[src/rtl/instr_fetch_queue.sv]
// instr_fetch_queue: sequential PC fetch into a DEPTH-entry {instr, pc} queue with branch redirect and squash
module instr_fetch_queue #(
    parameter int ADDR_W = 64,
    parameter int DEPTH = 4,
    parameter logic [ADDR_W-1:0] RESET_PC = '0,
    parameter int COND_W = 19,
    parameter int UNCOND_W = 26
) (
    input  logic              clk,
    input  logic              rst,
    input  logic              redirect,
    input  logic              uncond_br,
    input  logic [ADDR_W-1:0] br_pc,
    input  logic [COND_W-1:0] cond_off,
    input  logic [UNCOND_W-1:0] br_off,
    output logic              imem_req,
    output logic [ADDR_W-1:0] imem_addr,
    input  logic [31:0]       imem_rdata,
    output logic              out_valid,
    input  logic              out_ready,
    output logic [31:0]       out_instr,
    output logic [ADDR_W-1:0] out_pc
);
    localparam int PW = $clog2(DEPTH);
    localparam int CW = PW + 1;
    logic [ADDR_W-1:0] pc_q, issued_pc_q, off, target;
    logic              inflight, push, pop;
    logic [CW-1:0]     count;
    logic [PW-1:0]     rd_ptr, wr_ptr;
    logic [31:0]       q_instr [DEPTH];
    logic [ADDR_W-1:0] q_pc [DEPTH];
    // the in-flight fetch is counted so its return always finds a free slot
    always_comb begin
        off = uncond_br ? ADDR_W'($signed(br_off)) : ADDR_W'($signed(cond_off));
        target = br_pc + (off << 2);
        imem_req = !rst && !redirect && (({1'b0, count} + (CW+1)'(inflight)) < (CW+1)'(DEPTH));
        imem_addr = pc_q;
        out_valid = !rst && !redirect && (count != '0);
        out_instr = q_instr[rd_ptr];
        out_pc = q_pc[rd_ptr];
        push = inflight && !redirect;
        pop = out_valid && out_ready;
    end
    always_ff @(posedge clk or posedge rst) begin
        if (rst) begin
            pc_q <= RESET_PC;
            issued_pc_q <= RESET_PC;
            inflight <= 1'b0;
            count <= '0;
            rd_ptr <= '0;
            wr_ptr <= '0;
        end else if (redirect) begin
            pc_q <= target;
            inflight <= 1'b0;
            count <= '0;
            rd_ptr <= '0;
            wr_ptr <= '0;
        end else begin
            if (imem_req) begin
                pc_q <= pc_q + ADDR_W'(4);
                issued_pc_q <= pc_q;
            end
            inflight <= imem_req;
            if (push) wr_ptr <= wr_ptr + 1'b1;
            if (pop) rd_ptr <= rd_ptr + 1'b1;
            count <= count + CW'(push) - CW'(pop);
        end
    end
    always_ff @(posedge clk) begin
        if (push) begin
            q_instr[wr_ptr] <= imem_rdata;
            q_pc[wr_ptr] <= issued_pc_q;
        end
    end
endmodule
[config.mk]
export PLATFORM = ihp-sg13g2
export DESIGN_NAME = instr_fetch_queue
export DESIGN_NICKNAME = d
export VERILOG_FILES = /design/src/rtl/instr_fetch_queue.sv
export SDC_FILE = /design/constraint.sdc
export NUM_CORES = 1
export LEC_CHECK = 0
export BUFFER_PORTS_ARGS = -buffer_cell sg13g2_buf_4
export CAP_MARGIN = 10
export CORE_AREA = 30 30 324 327
export DETAILED_ROUTE_END_ITERATION = 8
export DIE_AREA = 0 0 354 357
export PLACE_DENSITY = 0.86
export SYNTH_ARGS = -nofsm -noshare
export SYNTH_HDL_FRONTEND = slang
export SYNTH_SLANG_ARGS = --single-unit
[constraint.sdc]
create_clock -name clk -period 3.2 [get_ports clk]
set_input_delay 0.48 -clock clk [delete_from_list [all_inputs] [get_ports clk]]
set_output_delay 0.48 -clock clk [all_outputs]
set_load 0.005 [all_outputs]
==> metrics.txt, run 1 <==
Post-Syn Instances=2437; Metal4 wire length=2.45 mm; detailed-route DRC error count=0; setup TNS=0 ns; Post-Syn Area=0.0506 mm2; switching share of power=19.2%; reg2reg end=imem_addr[60]; Clock Root Buffer=buf_16; Critical R2R Launch=imem_addr[22]; io pins=308; synth-to-layout area growth=20.5%; Seq/Total Area, Yosys=50.3%; Clk network pwr share=30.2%; Cell Area, Placed=0.0566 mm2; maxcap violations=0; final hold violation count=0; Int Power=17.2 mW; WL final=106 mm; Synth area leaders=dfrbpq_1 50%, mux2_1 17%, mux4_1 7.2%; Hold Crit Class=reg -> reg; RSZ-0062 raised after global routing=false; worst vdd ir=4.02 mV; crit-path max FO=8; outcome=complete, but fails checks; DR WL/cell=34.5 um; syn avg cell area=20.8 um2; reg2reg setup slack=0.79 ns; Num CTS Buffers=82; FMAX=0.370 GHz; I/O Buffers=307; FP Rows=78; violated checks=fanout limit; slew of the pin with the lowest slew margin=1.18 ns; CTS tree=done; Final setup viols=0; Hold Path Sink=q_instr[3][30]; Seq pwr share=54.8%; Finished Core Util=70.4%; number of diodes=0; clock slew at reported path FFs=0.02 ns; relative slew slack=53.1%; #FFs+latches synth=520; hpwl dp=83.4 mm; Netlist cell types=38; vias in the first global route=21095; Final GP Congestion=0.593; fin area=0.0610 mm2; Comb pwr share=15.0%; hold depth=1; via count=20006; Final period util=84.4%; All-Layer GR Usage=10.8%; share of layout cells above drive strength 1=14.0%; core footprint=0.0866 mm2; Clock Skews=0.00922 ns; CP endpoint kind=flip-flop; Routed Metal3 length=53.0 mm; top-area cell type share of the netlist area=50.3%; CTS Hold Bufs=0; Worst EP arrival=2.88 ns; DRT antenna net count=0; Die H=357 um; post-CTS setup buffer count=0; gr ovfl total=0; clock buffer depth=3; post-route minimum period=2.70 ns; Critical Path RT=3.38 ns; Starting Density=58.4%; Main synth FF type=dfrbpq_1; H-tree levels=4; worst-skew pair later-pin latency=0.33 ns; DR iter-0 viols=1156; antenna violations before repair=0; Resize count post-CTS=0; P per Cell Area=349 mW/mm2; nets@finish=3222; FF-to-FF path depth=10; DRT Metal2 WL=50.6 mm; Tap Count=0; first-pass GRT wire length=160 mm; crit path kind=in -> reg; Die ar.=0.126 mm2; crit path launch type=input pin; number of max-fanout violations in the final report=1; Die W=354 um; hold path startpoint=q_instr[3][30]; Synth Warn #=1; pin count of the biggest net entering global routing=17; Leak=2100 nW; first drt pass iteration count=6; Slew Viols, Final=0; Switch Pwr=4.09 mW; area leader, netlist=dfrbpq_1; Final Power=21.3 mW; number of clock sinks=520; via/cell ratio=6.48
[layout by cell type, fill, tap and decap left out, types with 12 or more instances in the layout]
master    netlist  layout
buf_4          22     308
buf_2          27      12
xor2_1         44      44
and4_1         20      20
nor2b_1        13      13
and2_1         40      40
dfrbpq_1      520     520
buf_1         280     187
a21oi_1        76      76
nand2b_1       17      17
nand3_1        52      52
xnor2_1        89      89
mux4_1         96      96
nor3_1         54      54
buf_16          1      97
or2_1          37      37
a21o_1         24      24
a22oi_1        24      24
a221oi_1       29      29
nand2_1       113     113
nor2_1        122     122
nor4_1         24      24
and3_1         21      21
o21ai_1        87      87
tiehi           1     384
inv_1          48      48
mux2_1        471     471
nand4_1        36      36
[routing by layer]
| metal | track usage (%) | vias to the layer above | part of all wire (%) |
|---|---|---|---|
| Metal2 | 24.0 | 9420 | 48 |
| Metal5 | 0.0401 | - | 0.32 |
| Metal4 | 0.0902 | 39 | 2.3 |
| Metal1 | - | 9980 | - |
| Metal3 | 19.3 | 567 | 50 |
[stage by stage]
stage | setup WS, ns | std cells | hold slack (ns)
after CTS | 0.578 | 3089 | 0.283
after detailed placement | 0.220 | 2992 | 0.310
final | 0.498 | 3089 | 0.315
after global routing | 0.335 | 3089 | 0.286
after floorplan | 0.190 | 2820 | 0.299
after global placement | 0.285 | 2992 | 0.308
[cells in the mapped netlist, types with 21 or more instances]
library cell and count:
nor4_1 24, dfrbpq_1 520, nand2_1 113, or2_1 37, buf_2 27, inv_1 48, a221oi_1 29, xor2_1 44
nor2_1 122, a21oi_1 76, xnor2_1 89, mux4_1 96, nor3_1 54, o21ai_1 87, buf_4 22, buf_1 280
nand4_1 36, and2_1 40, nand3_1 52, mux2_1 471, a21o_1 24, and3_1 21, a22oi_1 24
[critical path, stage by stage]
cell and delay (ns):
buf_4 0.09, buf_1 0.19, mux2_1 0.27, xnor2_1 0.20, nor2_1 0.10, a221oi_1 0.29
nor4_1 0.14, a221oi_1 0.33, a21o_1 0.26, nand2_1 0.13, buf_1 0.15, and4_1 0.12
nor4_1 0.14
[how the worst max path moves through the flow]
| stage | from | end | slack [ns] | cells past startpoint |
|---|---|---|---|---|
| global placement | uncond_br | imem_addr[43] | 0.28 | 14 |
| floorplan | rst | count[0] | 0.19 | 1 |
| finish | uncond_br | imem_addr[39] | 0.50 | 13 |
| global route | uncond_br | imem_addr[43] | 0.34 | 13 |
| detailed placement | uncond_br | imem_addr[39] | 0.22 | 13 |
| CTS | uncond_br | imem_addr[39] | 0.58 | 13 |
[cells by family after synthesis]
kind of cell           count (synthesis)  share of synthesized area, %
other                                  1                        0.0143
buffers and inverters                385                          6.06
flip-flops                           520                          50.3
XOR/XNOR                             133                          3.81
AO/OA/AOI/OAI                        242                          4.93
AND/OR/NAND/NOR                      588                          10.7
multiplexers                         568                          24.2
[sequential cells by signal, summed over array words and instances, names as in the netlist]
register,cells
wr_ptr,2
rd_ptr,2
issued_pc_q,64
inflight,1
q_instr,128
count,3
imem_addr,64
q_pc,256
[power by group through the flow]
stage	Combinational, mW	Sequential (mW)	Clock, mW
after floorplan	2.09	11.2	0
after global placement	3.12	11.6	0
after detailed placement	3.18	11.7	0
after CTS	3.23	11.7	6.44
after global routing	3.47	11.8	6.67
final	3.19	11.6	6.43
[area by class of cell]
cell class	count	area [um2]
tie	384	2790
fill	3549	25600
sequential	520	25500
clock buffer	97	4400
inverter	48	261
multi-input combinational	1531	22100
timing repair buffer	509	5980
No activity file was read; power rests on OpenSTA's default activity.
==> run 2, diff against run 1 <==
Settings changed: ABC_AREA from default to 1, CORE_AREA 30 30 324 327 to 30 30 320 323, DIE_AREA 0 0 354 357 to 0 0 350 353.
Clock period 3.2 ns to 2.69 ns, I/O delays scaled along.
==> run 2 against run 1 <==
  * The run ends with fanout limit, setup timing unresolved
  * Synthesized cell count is 37% higher
  * Sequential cell count stayed put
  * Global-route usage increased by 1.8 points
  * Count of clock-buffer cells in the layout unchanged
  * First-iteration DRC count rose by 85%
  * Routed wire length is 16% higher
  * Non-clock buffer count rose by 528
  * Via count grew 37%
  * Sequential power is 16% higher
  * Critical endpoint is now imem_addr[61]
  * Largest cell class unchanged
==> metrics.txt, run 2 <==
Synth Warn #=1 (unchanged); post-route minimum period=3.77 ns; synth cell count leaders=800 x nand2_1, 534 x o21ai_1, 520 x dfrbpq_1; Post-Syn Area=0.0491 mm2 (-3.1%); Hold Path Sink=imem_addr[1]; count leader, synth=nand2_1; worst vdd ir=13.4 mV (+230%); Post-Place Cells=4450 (+49%); violated checks=fanout limit, setup timing; io pins=308 (unchanged); relative slew slack=79.1% (+26 points); maxcap violations=0 (unchanged); Starting Density=58.2% (-0.21 points); hold depth=3 (+2); first-pass GRT wire length=186 mm (+16%); clock buffer depth=3 (unchanged); detailed-route DRC error count=0 (unchanged); critical path's most frequent cell=nand2_2; number of clock sinks=520 (unchanged); Post-Syn Instances=3349 (+37%); syn avg cell area=14.6 um2 (-29%); All-Layer GR Usage=12.6% (+1.8 points); hold path startpoint=br_pc[1]; final hold violation count=0 (unchanged); Die W=350 um (-1.1%); Comb pwr share=16.7% (+1.7 points); number of diodes=0 (unchanged); #FFs+latches synth=520 (unchanged); antenna violations before repair=0 (unchanged); DRT antenna net count=0 (unchanged); Routed Metal3 length=56.6 mm (+6.7%); Worst EP arrival=3.97 ns (+1.09 ns); Final WS setup=-1.08 ns (-1.58 ns); Final GP Congestion=0.574 (-3.3%); Compound-Gate Fraction of Synth Area=20.2% (+15 points); simple-gate share of the synthesized area=17.9% (+7.2 points); pre-CTS setup slack=-0.580 ns (-0.799 ns); WL final=123 mm (+16%); most common cell after layout, fill and taps aside=nand2_1; main combinational cell family by area after synthesis=compound AO/OA/AOI/OAI gates; Seq pwr share=53.2% (-1.6 points); slew of the pin with the lowest slew margin=0.525 ns (-0.650 ns); synth-to-layout area growth=32.4%; Hold Crit Class=in -> reg; FMAX=0.265 GHz; I/O Buffers=307 (unchanged); Num CTS Buffers=82 (unchanged); outcome=complete, but fails checks; Tap Count=0 (unchanged); FP Rows=77 (-1.3%); mux contribution to synthesized area=0.555% (-24 points); Synth area leaders=dfrbpq_1 52%, nand2_1 12%, o21ai_1 9.9%; Critical Path RT=2.89 ns (-0.49 ns); P per Cell Area=392 mW/mm2 (+12%); switching share of power=22.0% (+2.7 points); Clk network pwr share=30.2% (about the same); Reg with most FFs=q_pc; CTS tree=done; number of max-fanout violations in the final report=1 (unchanged); Seq/Total Area, Yosys=51.9% (+1.6 points); via/cell ratio=5.92 (-8.6%); Slew Viols, Final=0 (unchanged); first drt pass iteration count=5 (-1); most frequent cells in the layout=779 x nand2_1, 678 x buf_1, 534 x o21ai_1, 518 x dfrbpq_1, 384 x tiehi; Metal4 wire length=8.66 mm (+250%); Critical R2R Launch=imem_addr[2]; crit-path max FO=3 (-5); H-tree levels=4 (unchanged); nets@finish=4779 (+48%); Clock Skews=0.0100 ns (+0.000830 ns); DR iter-0 viols=2141 (+85%); hpwl dp=86.6 mm (+3.8%); CP endpoint kind=flip-flop; Post-Layout Cell Count=4646 (+50%); via count=27497 (+37%); crit path launch type=flip-flop; filler instances=3452 (-2.7%); Die ar.=0.124 mm2 (-2.2%); reg2reg setup slack=-1.08 ns (-1.87 ns); post-synthesis xor/xnor area fraction=2.01% (-1.8 points); vias in the first global route=27103 (+28%); area leader, netlist=dfrbpq_1; crit path kind=reg -> reg; Final setup viols=43 (+43); top-area cell type share of the netlist area=51.9% (+1.6 points); Switch Pwr=5.59 mW (+37%); Main synth FF type=dfrbpq_1; clock slew at reported path FFs=0.03 ns (about the same); DRT Metal2 WL=57.7 mm (+14%); CP max stage delay=0.20 ns (-0.13 ns); Int Power=19.9 mW (+16%); worst-skew pair later-pin latency=0.33 ns (about the same); Largest regs=q_pc (256), q_instr (128); flip-flop count of the largest register after layout=256 (unchanged); Leak=1710 nW (-19%); reg2reg end=imem_addr[61]; gr ovfl total=0 (unchanged); FF-to-FF path depth=36 (+26); Final period util=140%; pin count of the biggest net entering global routing=17 (unchanged); DR WL/cell=26.5 um (-23%); Netlist cell types=34 (-11%); Max stage delay cell, worst path=dfrbpq_2; RSZ-0062 raised after global routing=true; core footprint=0.0842 mm2 (-2.7%); share of layout cells above drive strength 1=12.5% (-1.4 points); CTS Hold Bufs=0 (unchanged); Clock Root Buffer=buf_16; Die H=353 um (-1.1%)
## run 2: layer usage
layer	share of wire, %	vias up	track usage (%)
Metal2	47	12500	29.3
Metal1	-	13674	-
Metal5	0.19	-	0
Metal4	7.0	35	0.857
Metal3	46	1288	20.9
## run 2: critical path, delay by kind of cell (launching register included)
kind | cells | cell delay (ns)
buf+inv | 6 | 0.41
flops | 1 | 0.20
compound gates | 2 | 0.15
simple gates | 28 | 2.89
## run 2: cell type report
cell class	instances	area (um2)	share of cell area (%)
clock buffers	97	4400	6.77
flip-flops and latches	520	25500	39.2
multi-input cells	2276	20300	31.3
inverters	332	1880	2.89
repair buffers	1037	10100	15.5
tie cells	384	2790	4.29
## run 2: timing repair
item,in CTS,in global routing
gates resized for setup,32,69
setup buffers,138,56
pin swaps,19,48
setup endpoints to repair,26,47
## run 2: metrics by stage
step | util, % | instance area (um2) | setup TNS (ns) | power [mW] | hold WS (ns)
floorplan | - | 51900 | -6.85 | 15.4 | 0.268
global placement | 70.5 | 59400 | -7.48 | 17.4 | 0.277
global route | 77.1 | 65000 | -40.29 | 26.3 | 0.197
CTS | 77.0 | 64900 | -12.57 | 25.3 | 0.197
detailed placement | 70.5 | 59400 | -10.94 | 17.6 | 0.282
finish | 77.1 | 65000 | -32.04 | 25.5 | 0.246
## run 2: power groups by stage
stage / Combinational, mW / Sequential, mW / Clock, mW
final: 4.24 / 13.5 / 7.69
after global routing: 4.71 / 13.7 / 7.95
after CTS: 4.14 / 13.5 / 7.65
after detailed placement: 4.03 / 13.5 / 0
after global placement: 3.91 / 13.5 / 0
after floorplan: 2.10 / 13.3 / 0
## run 2: cell families after synthesis
group           Yosys count
compound gates         1055
xor+xnor                 68
buf+inv                 552
flops                   520
mux                      15
other cells               1
simple gates           1138
## run 2: how the worst max path moves through the flow
stage / start / endpoint / cells past startpoint
floorplan: imem_addr[2] / imem_addr[61] / 36
global placement: imem_addr[2] / imem_addr[63] / 36
detailed placement: imem_addr[2] / imem_addr[61] / 34
CTS: imem_addr[4] / imem_addr[12] / 48
global route: imem_addr[2] / imem_addr[60] / 35
finish: imem_addr[2] / imem_addr[61] / 36
==> run 3, diff against run 2 <==
--- a/config.mk
+++ b/config.mk
@@ -13,3 +13,3 @@
 export DIE_AREA = 0 0 350 353
-export PLACE_DENSITY = 0.86
+export PLACE_DENSITY = 0.82
 export SYNTH_ARGS = -nofsm -noshare
--- a/constraint.sdc
+++ b/constraint.sdc
@@ -3,2 +3,2 @@
 set_output_delay 0.4035 -clock clk [all_outputs]
-set_load 0.005 [all_outputs]
+set_load 0.02 [all_outputs]
==> run 3 against run 2 <==
  * The flow still finishes with violations (fanout limit, setup timing)
  * First-iteration DRC count shrank 32%
  * Die area unchanged
  * Sequential power hardly changed
  * Register-to-register slack improved by 0.18 ns
  * Setup slack gained 0.18 ns
  * Sequential cell count unchanged
  * Clock power fell by 0.7%
  * Clock skew is essentially flat
  * Critical endpoint is now imem_addr[53]
  * Largest power group unchanged
==> metrics.txt, run 3 (synthesis gave the netlist of run 2 again) <==
WL final=111 mm (-9.5%); DRT antenna net count=0 (unchanged); DR iter-0 viols=1448 (-32%); worst vdd ir=16.5 mV (+24%); crit-path max FO=3 (unchanged); Final period util=134% (-6.7 points); most common cell after layout, fill and taps aside=nand2_1; Die H=353 um (unchanged); Final WS setup=-0.904 ns (+0.180 ns); Num CTS Buffers=82 (unchanged); clock buffer depth=3 (unchanged); nets@finish=4718 (-1.3%); most frequent cells in the layout=792 x nand2_1, 637 x buf_1, 534 x o21ai_1, 518 x dfrbpq_1, 384 x tiehi; antenna violations before repair=0 (unchanged); hold depth=3 (unchanged); setup TNS=-17.97 ns (+14.07 ns); worst-skew pair later-pin latency=0.33 ns (about the same); Cell Area, Placed=0.0592 mm2 (-0.35%); io pins=308 (unchanged); Critical R2R Launch=imem_addr[4]; pin count of the biggest net entering global routing=17 (unchanged); FP Rows=77 (unchanged); critical path's most frequent cell=nand2_2; CP max stage delay=0.18 ns (-0.02 ns); Reg with most FFs=q_pc; Final Power=25.6 mW (+0.49%); critical path launch point=imem_addr[4]; crit path launch type=flip-flop; Starting Density=58.2% (unchanged); I/O Buffers=307 (unchanged); Final GP Congestion=0.569 (-0.87%); number of max-fanout violations in the final report=1 (unchanged); via/cell ratio=5.63 (-4.9%); H-tree levels=4 (unchanged); crit path kind=reg -> reg; Die ar.=0.124 mm2 (unchanged); Hold Crit Class=in -> reg; outcome=complete, but fails checks; reg2reg end=imem_addr[53]; clock slew at reported path FFs=0.02 ns (about the same); Tap Count=0 (unchanged); Leak=1720 nW (+0.95%); synth-to-layout area growth=30.7%; CP endpoint=imem_addr[53]; number of diodes=0 (unchanged); filler instances=3635 (+5.3%); FMAX=0.278 GHz (+5.0%); CP endpoint kind=flip-flop; share of layout cells above drive strength 1=11.2% (-1.3 points); maxcap violations=0 (unchanged); first drt pass iteration count=5 (unchanged); fin area=0.0641 mm2 (-1.3%); hpwl dp=86.2 mm (-0.46%); core footprint=0.0842 mm2 (unchanged); All-Layer GR Usage=11.5% (-1.1 points); P per Cell Area=399 mW/mm2 (+1.8%); Max stage delay cell, worst path=dfrbpq_1; Clock Root Buffer=buf_16; CTS tree=done; Final setup viols=28 (-35%); flip-flop count of the largest register after layout=256 (unchanged); Clock Skews=0.00980 ns (-0.000244 ns); DR WL/cell=24.3 um (-8.3%); hold_ws=0.245 ns (-0.000705 ns); post-route minimum period=3.59 ns (-0.180 ns); Finished Core Util=76.1% (-1.0 points); via count=25802 (-6.2%); Largest regs=q_pc (256), q_instr (128); detailed-route DRC error count=0 (unchanged); reg2reg setup slack=-0.90 ns (+0.18 ns); Die W=350 um (unchanged); gr ovfl total=0 (unchanged); first-pass GRT wire length=172 mm (-7.6%); Critical Path RT=2.88 ns (about the same); Worst EP arrival=3.78 ns (-0.19 ns); Slew Viols, Final=0 (unchanged); RSZ-0062 raised after global routing=true; violated checks=fanout limit, setup timing; relative slew slack=82.0% (+2.9 points); FF-to-FF path depth=37 (+2.8%); slew of the pin with the lowest slew margin=0.452 ns (-0.0734 ns); vias in the first global route=26234 (-3.2%); number of clock sinks=520 (unchanged); final hold violation count=0 (unchanged)
==> run 3: cell count changes in the layout (fill, tap and decap cells not counted), moves of 13 or more <==
cell | before | now
nand2_2 | 37 | 24
nand2_1 | 779 | 792
a21oi_2 | 20 | 7
buf_1 | 678 | 637
a21oi_1 | 342 | 355
==> run 3: how the worst min path moves through the flow <==
stage                               from             end  slack (ns)
after global routing            br_pc[1]    imem_addr[1]        0.20
after floorplan           issued_pc_q[0]  issued_pc_q[0]        0.27
after global placement    q_instr[2][22]  q_instr[2][22]        0.28
after detailed placement   q_instr[2][2]   q_instr[2][2]        0.28
final                           br_pc[1]    imem_addr[1]        0.25
after CTS                       br_pc[1]    imem_addr[1]        0.20
==> run 3: power by group <==
part           internal [mW]  switching, mW
Sequential              12.8          0.701
Combinational           1.84           2.61
Clock                   5.23           2.42
==> run 3: timing repair <==
item / 4_1_cts / 5_1_grt
pin swaps: 15 / 16
resized for setup: 10 / 28
cloned: 0 / 0
hold buffers: 0 / 0
setup buffers: 72 / 18
setup endpoints to repair: 25 / 35
==> run 3: critical path: cells and delay by family (launching register included) <==
kind	cells	cell delay, ns
simple gates	27	2.48
buf+inv	8	0.60
flops	1	0.18
compound gates	2	0.17
==> run 3: per-stage QoR <==
stage / setup WS (ns) / instances
final: -0.904 / 4585
after global routing: -1.17 / 4585
after CTS: -0.519 / 4602
after detailed placement: -0.534 / 4438
after global placement: -0.415 / 4438
after floorplan: -0.638 / 3732
==> run 3: final cells by class <==
class                           instances  area, um2  share of cell area (%)
Sequential cell                       520      25500                    39.7
Clock buffer                           97       4400                    6.86
Tie cell                              384       2790                    4.35
Inverter                              332       1850                    2.88
Multi-Input combinational cell       2276      20100                    31.4
Timing Repair Buffer                  976       9460                    14.8
==> run 3: routing by layer <==
| layer | track usage (%) | routed length (um) | up-vias |
|---|---|---|---|
| Metal5 | 0 | 38 | - |
| Metal4 | 0.273 | 4230 | 8 |
| Metal3 | 20.6 | 54900 | 746 |
| Metal2 | 25.4 | 52300 | 11494 |
| Metal1 | - | - | 13554 |
